**src/rtl/sevenseg_scan_ctrl.sv**
```systemverilog
// Scan controller for a common-anode seven-segment bank. One decoder is shared
// by all digits, with a blank gap at each digit switch and a double-buffered value.
module sevenseg_scan_ctrl #(
  parameter int NUM_DIGITS   = 4,
  parameter int SLOT_CYCLES  = 100000,
  parameter int BLANK_CYCLES = 2
) (
  input  logic                          clk,
  input  logic                          rst_n,
  input  logic                          en,
  input  logic                          load,
  input  logic [4*NUM_DIGITS-1:0]       value_in,
  input  logic [NUM_DIGITS-1:0]         dp_in,
  input  logic                          lz_en,
  output logic [NUM_DIGITS-1:0]         an_L,
  output logic [6:0]                    seg_L,
  output logic                          dp_L,
  output logic [$clog2(NUM_DIGITS)-1:0] digit_idx,
  output logic                          frame_tick,
  output logic                          upd_done
);

  localparam int CW = $clog2(SLOT_CYCLES);
  localparam int IW = $clog2(NUM_DIGITS);
  localparam int VW = 4*NUM_DIGITS;
  localparam logic [CW-1:0] SLOT_LAST = CW'(SLOT_CYCLES-1);
  localparam logic [CW-1:0] BLANK_END = CW'(BLANK_CYCLES);
  localparam logic [IW-1:0] IDX_LAST  = IW'(NUM_DIGITS-1);

  logic [CW-1:0]         cnt_q, cnt_d;
  logic [IW-1:0]         idx_q, idx_d;
  logic [VW-1:0]         act_val_q, act_val_d, pend_val_q, pend_val_d;
  logic [NUM_DIGITS-1:0] act_dp_q, act_dp_d, pend_dp_q, pend_dp_d;
  logic                  act_lz_q, act_lz_d, pend_lz_q, pend_lz_d;
  logic                  pend_valid_q, pend_valid_d;
  logic [NUM_DIGITS-1:0] an_q, an_d;
  logic [6:0]            seg_q, seg_d;
  logic                  dp_q, dp_d;
  logic                  tick_q, tick_d;
  logic                  upd_q, upd_d;

  logic                  slot_wrap, boundary, on_phase, transfer;
  logic [3:0]            nib [NUM_DIGITS];
  logic [NUM_DIGITS-1:0] lz_blank;

  function automatic logic [6:0] hex2seg(input logic [3:0] v);
    case (v)
      4'h0: hex2seg = 7'h40;  4'h1: hex2seg = 7'h79;
      4'h2: hex2seg = 7'h24;  4'h3: hex2seg = 7'h30;
      4'h4: hex2seg = 7'h19;  4'h5: hex2seg = 7'h12;
      4'h6: hex2seg = 7'h02;  4'h7: hex2seg = 7'h78;
      4'h8: hex2seg = 7'h00;  4'h9: hex2seg = 7'h10;
      4'hA: hex2seg = 7'h08;  4'hB: hex2seg = 7'h03;
      4'hC: hex2seg = 7'h46;  4'hD: hex2seg = 7'h21;
      4'hE: hex2seg = 7'h06;  default: hex2seg = 7'h0E;
    endcase
  endfunction

  // A digit is a leading zero when it and every nibble above it are zero.
  generate
    for (genvar gi = 0; gi < NUM_DIGITS; gi++) begin : g_digit
      assign nib[gi] = act_val_q[4*gi +: 4];
      if (gi == 0) begin : g_lsd
        assign lz_blank[gi] = 1'b0;
      end else begin : g_upper
        assign lz_blank[gi] = act_lz_q && (act_val_q[VW-1:4*gi] == '0);
      end
    end
  endgenerate

  always_comb begin
    slot_wrap = (cnt_q == SLOT_LAST);
    boundary  = en && slot_wrap && (idx_q == IDX_LAST);
    on_phase  = en && (cnt_q >= BLANK_END);

    cnt_d = cnt_q;
    idx_d = idx_q;
    if (!en) begin
      cnt_d = '0;
      idx_d = '0;
    end else if (slot_wrap) begin
      cnt_d = '0;
      idx_d = (idx_q == IDX_LAST) ? '0 : idx_q + IW'(1);
    end else begin
      cnt_d = cnt_q + CW'(1);
    end

    act_val_d    = act_val_q;
    act_dp_d     = act_dp_q;
    act_lz_d     = act_lz_q;
    pend_val_d   = pend_val_q;
    pend_dp_d    = pend_dp_q;
    pend_lz_d    = pend_lz_q;
    pend_valid_d = pend_valid_q;
    transfer     = pend_valid_q && (boundary || !en);
    upd_d        = transfer;
    if (transfer) begin
      act_val_d    = pend_val_q;
      act_dp_d     = pend_dp_q;
      act_lz_d     = pend_lz_q;
      pend_valid_d = 1'b0;
    end
    if (load) begin
      pend_val_d   = value_in;
      pend_dp_d    = dp_in;
      pend_lz_d    = lz_en;
      pend_valid_d = 1'b1;
      // While stopped there is no frame to protect, so the load goes straight live.
      if (!en) begin
        act_val_d    = value_in;
        act_dp_d     = dp_in;
        act_lz_d     = lz_en;
        pend_valid_d = 1'b0;
        upd_d        = 1'b1;
      end
    end

    an_d   = '1;
    seg_d  = 7'h7F;
    dp_d   = 1'b1;
    tick_d = boundary;
    if (on_phase) begin
      an_d[idx_q] = 1'b0;
      seg_d       = lz_blank[idx_q] ? 7'h7F : hex2seg(nib[idx_q]);
      dp_d        = ~act_dp_q[idx_q];
    end
  end

  always_ff @(posedge clk or negedge rst_n) begin
    if (!rst_n) begin
      cnt_q        <= '0;
      idx_q        <= '0;
      act_val_q    <= '0;
      act_dp_q     <= '0;
      act_lz_q     <= 1'b0;
      pend_val_q   <= '0;
      pend_dp_q    <= '0;
      pend_lz_q    <= 1'b0;
      pend_valid_q <= 1'b0;
      an_q         <= '1;
      seg_q        <= 7'h7F;
      dp_q         <= 1'b1;
      tick_q       <= 1'b0;
      upd_q        <= 1'b0;
    end else begin
      cnt_q        <= cnt_d;
      idx_q        <= idx_d;
      act_val_q    <= act_val_d;
      act_dp_q     <= act_dp_d;
      act_lz_q     <= act_lz_d;
      pend_val_q   <= pend_val_d;
      pend_dp_q    <= pend_dp_d;
      pend_lz_q    <= pend_lz_d;
      pend_valid_q <= pend_valid_d;
      an_q         <= an_d;
      seg_q        <= seg_d;
      dp_q         <= dp_d;
      tick_q       <= tick_d;
      upd_q        <= upd_d;
    end
  end

  assign an_L       = an_q;
  assign seg_L      = seg_q;
  assign dp_L       = dp_q;
  assign digit_idx  = idx_q;
  assign frame_tick = tick_q;
  assign upd_done   = upd_q;

endmodule
```
**config.mk**
```make
export PLATFORM = asap7
export DESIGN_NAME = sevenseg_scan_ctrl
export DESIGN_NICKNAME = d
export VERILOG_FILES = /design/src/rtl/sevenseg_scan_ctrl.sv
export SDC_FILE = /design/constraint.sdc
export NUM_CORES = 1
export LEC_CHECK = 0
export ABC_AREA = 1
export BUFFER_PORTS_ARGS = -buffer_cell BUFx4_ASAP7_75t_R
export CAP_MARGIN = 40
export CORE_ASPECT_RATIO = 1.5
export CORE_MARGIN = 2
export CORE_UTILIZATION = 60
export CORNER = TC
export CTS_CLUSTER_SIZE = 24
export DETAILED_ROUTE_END_ITERATION = 12
export PLACE_DENSITY = 0.82
export REMOVE_ABC_BUFFERS = 1
export SYNTH_ARGS = -nofsm -noshare
export SYNTH_HDL_FRONTEND = slang
export SYNTH_SLANG_ARGS = --single-unit
```
**constraint.sdc**
```tcl
# times in ps, capacitances in fF
create_clock -name clk -period 350 [get_ports clk]
set_clock_uncertainty 10 [all_clocks]
set_input_delay 35 -clock clk [delete_from_list [all_inputs] [get_ports clk]]
set_output_delay 35 -clock clk [all_outputs]
set_load 0.5 [all_outputs]
```
==> results.py <==
metrics = {
    "status": {
        "status": "finished, final reports clean",
    },
    "sta": {
        "fmax_mhz": 3078,
        "rsz0062_at_grt": "false",
        "fin_hold_ws_ps": 0.6122,
        "post-route-period-util_pct": 92.83,
        "min_period_ps": 324.9,
        "hold_viol": 0,
        "setup_viol": 0,
        "relSlewSlack_pct": 31.73,
        "drv_slew": 0,
        "tightest_slew_ps": 218.5,
    },
    "synth": {
        "synth.avg_cell_area_um2": 0.1398,
        "yosysSeqAreaShare_pct": 44.22,
        "yosys.cell_count.top_type": "DFFASRHQNx1",
        "ys_seq_elements": 76,
        "syn_area_um2": 65.16,
        "synth_ff_type": "DFFASRHQNx1",
        "async_flop_share_pct": 100.0,
        "ys_warn_count": 1,
        "syn_inst": 466,
        "ys_types": 30,
        "synthTopCellsByCount": "DFFASRHQNx1 (76), NOR2x1 (68), NAND2x1 (58)",
        "yosys.area.top_type": "DFFASRHQNx1",
        "synth_top_area_share_pct": 44.22,
        "synth_area_leaders": "DFFASRHQNx1 (44%), NOR2x1 (9.1%), NAND2x1 (7.8%)",
    },
    "route": {
        "wl_m3_um": 634,
        "drtAntennaViolNets": 0,
        "drt_iter0_drc": 96,
        "route.detailed.drc": 0,
        "first_pass_iters": 4,
        "m4_length_um": 93,
        "vias": 4224,
        "drt-m2-wl_um": 359,
        "viasPerCell": 6.026,
        "routedWlPerCell_um": 1.609,
        "drt_wl_total_mm": 1.128,
    },
    "layout": {
        "layout.nets": 629,
        "diodes": 0,
        "stdcell_area_um2": 77.65,
        "area_growth_pct": 19.18,
        "layout-drive-gt1-share_pct": 23.15,
    },
    "clock_tree": {
        "cts_tree": "built",
        "clkSinkCount": 76,
        "clk_path_buf_depth": 2,
        "cts_buffers": 9,
        "clock-root-buffer": "BUFx4",
        "clock_latency_ps": 63,
        "htree_levels": 3,
        "clk_pin_slew_worst_paths_ps": 24,
    },
    "power_and_ir_drop": {
        "clockPowerShare_pct": 32.5,
        "pwr-share-seq_pct": 41.6,
        "internal_power_mw": 0.3671,
        "power_leakage_nw": 52.05,
        "peakVddDrop_uv": 2450,
        "comb_power_share_pct": 25.9,
        "p_sw_share_pct": 33.81,
        "p_per_area_nw_per_um2": 7144,
        "p_sw_mw": 0.1875,
    },
    "setup_path": {
        "cp_max_fo": 20,
        "cp.required_ps": 398,
        "r2r-end": "act_val_q[1]",
        "crit_type": "reg2reg",
        "arrival_ps": 373,
        "r2r.worst_path.cells": 7,
        "reg2reg_slack_ps": 25,
        "end_kind": "flop",
        "start_kind": "flop",
        "rr_startpoint": "cnt_q[0]",
    },
    "min_path": {
        "min_path_type": "in2async",
    },
    "global_route": {
        "track_usage_pct": 6.840,
        "grt_pass1_vias": 4173,
        "grt_max_degree": 77,
        "grt_pass1_wl_mm": 1.892,
        "overflow": 0,
    },
    "place": {
        "placed_area_um2": 74.07,
        "io_buffer_count": 40,
        "dpl.hpwl_um": 847,
        "place_congestion": 0.5749,
    },
    "floorplan": {
        "initial_core_util_pct": 62.28,
        "core_area_um2": 104.6,
        "die_h_um": 16.76,
        "die_area_um2": 209.7,
        "row_count": 46,
        "die_x_um": 12.51,
        "ios": 41,
    },
    "flow_run": {
        "max_cap_viol_count": 0,
    },
}
-- cell type report --
cell class | instances | area [um^2]
inverters | 64 | 2.989
well taps | 92 | 2.683
multi-input cells | 304 | 31.24
tie cells | 76 | 3.324
repair buffers | 73 | 6.692
clock inverters | 2 | 0.1604
flip-flops and latches | 76 | 28.81
fillers | 552 | 26.97
clock buffers | 14 | 1.750
-- metrics by stage --
stage	util (%)	setup slack, ps	TNS, ps	cells	power (mW)
3_3_place_gp	70.79	37.33	0	662	0.3731
3_5_place_dp	70.79	30.31	0	662	0.3753
2_1_floorplan	-	-12.06	-230.8	520	0.3399
5_1_grt	74.22	10.61	0	701	0.5726
6_report	74.22	25.10	0	701	0.5547
4_1_cts	74.22	27.04	0	701	0.5563
-- sequential cells by signal (all words and copies together) (netlist names) --
name          count
cnt_q            17
act_val_q        16
pend_val_q       16
seg_L             7
act_dp_q          4
an_L              4
pend_dp_q         4
digit_idx         2
act_lz_q          1
dp_L              1
frame_tick        1
pend_lz_q         1
pend_valid_q      1
upd_done          1
-- kinds of logic after synthesis --
group | after synthesis | share of synthesized area [%]
and+or+nand+nor | 218 | 33.43
DFF | 76 | 44.22
other | 1 | 0.06713
buffers and inverters | 85 | 7.765
AOI/OAI and AO/OA | 86 | 14.52
-- routing by layer --
| metal | GRT usage (%) | share of wire, % |
|---|---|---|
| M5 | 2.340 | 3.6 |
| M2 | 13.28 | 32 |
| M7 | 0 | 0 |
| M3 | 15.55 | 56 |
| M6 | 0 | 0 |
| M4 | 1.742 | 8.2 |
-- worst max-delay path, stage by stage, from the launching register on --
cell and delay [ps]:
DFFASRHQNx1 74, NOR3x1 35, NAND2x2 33, NOR3x2 28, AOI21x1 31, NOR2x2 57
AOI21x1 34, NAND2x2 12
-- cell usage in the layout, fill, tap and decap left out, types with 2 or more instances in the layout --
cell / n
NAND2x1: 58
OR3x1: 2
DFFASRHQNx1: 76
BUFx8: 2
NOR2x2: 4
NAND2x2: 27
AO22x1: 3
AO21x1: 34
NOR2x1: 68
INVx1: 57
AOI22x1: 7
OR2x2: 2
BUFx3: 9
AOI21x1: 31
AND4x1: 4
OAI21x1: 7
AND3x1: 32
INVx4: 3
BUFx10: 2
BUFx4: 49
AND2x2: 8
NAND3x1: 4
INVx2: 3
INVx3: 3
NOR3x1: 4
TIEHIx1: 76
BUFx2: 24
OR4x1: 4
OA21x2: 2
-- worst max-delay path by stage --
stage | depth (start not counted) | from | endpoint
global placement | 7 | cnt_q[1] | act_val_q[6]
floorplan | 9 | cnt_q[11] | act_dp_q[0]
finish | 7 | cnt_q[0] | act_val_q[1]
detailed placement | 7 | cnt_q[1] | act_val_q[13]
CTS | 7 | cnt_q[0] | act_val_q[1]
global route | 7 | cnt_q[0] | act_val_q[1]
-- what timing repair did --
| item | CTS | global route |
|---|---|---|
| hold buffers | 23 | 0 |
| endpoints found under the hold margin | 48 | 0 |
| setup endpoints to repair | 0 | 0 |
| setup buffers | 0 | 0 |
| resized for setup | 0 | 0 |
-- power by group through the flow --
| stage | Combinational [mW] | Sequential (mW) | Clock (mW) |
|---|---|---|---|
| floorplan | 0.105 | 0.234 | 0 |
| global placement | 0.137 | 0.236 | 0 |
| detailed placement | 0.139 | 0.236 | 0 |
| CTS | 0.144 | 0.231 | 0.182 |
| global route | 0.152 | 0.232 | 0.189 |
| finish | 0.144 | 0.231 | 0.180 |
(Power assumes the default switching activity.)
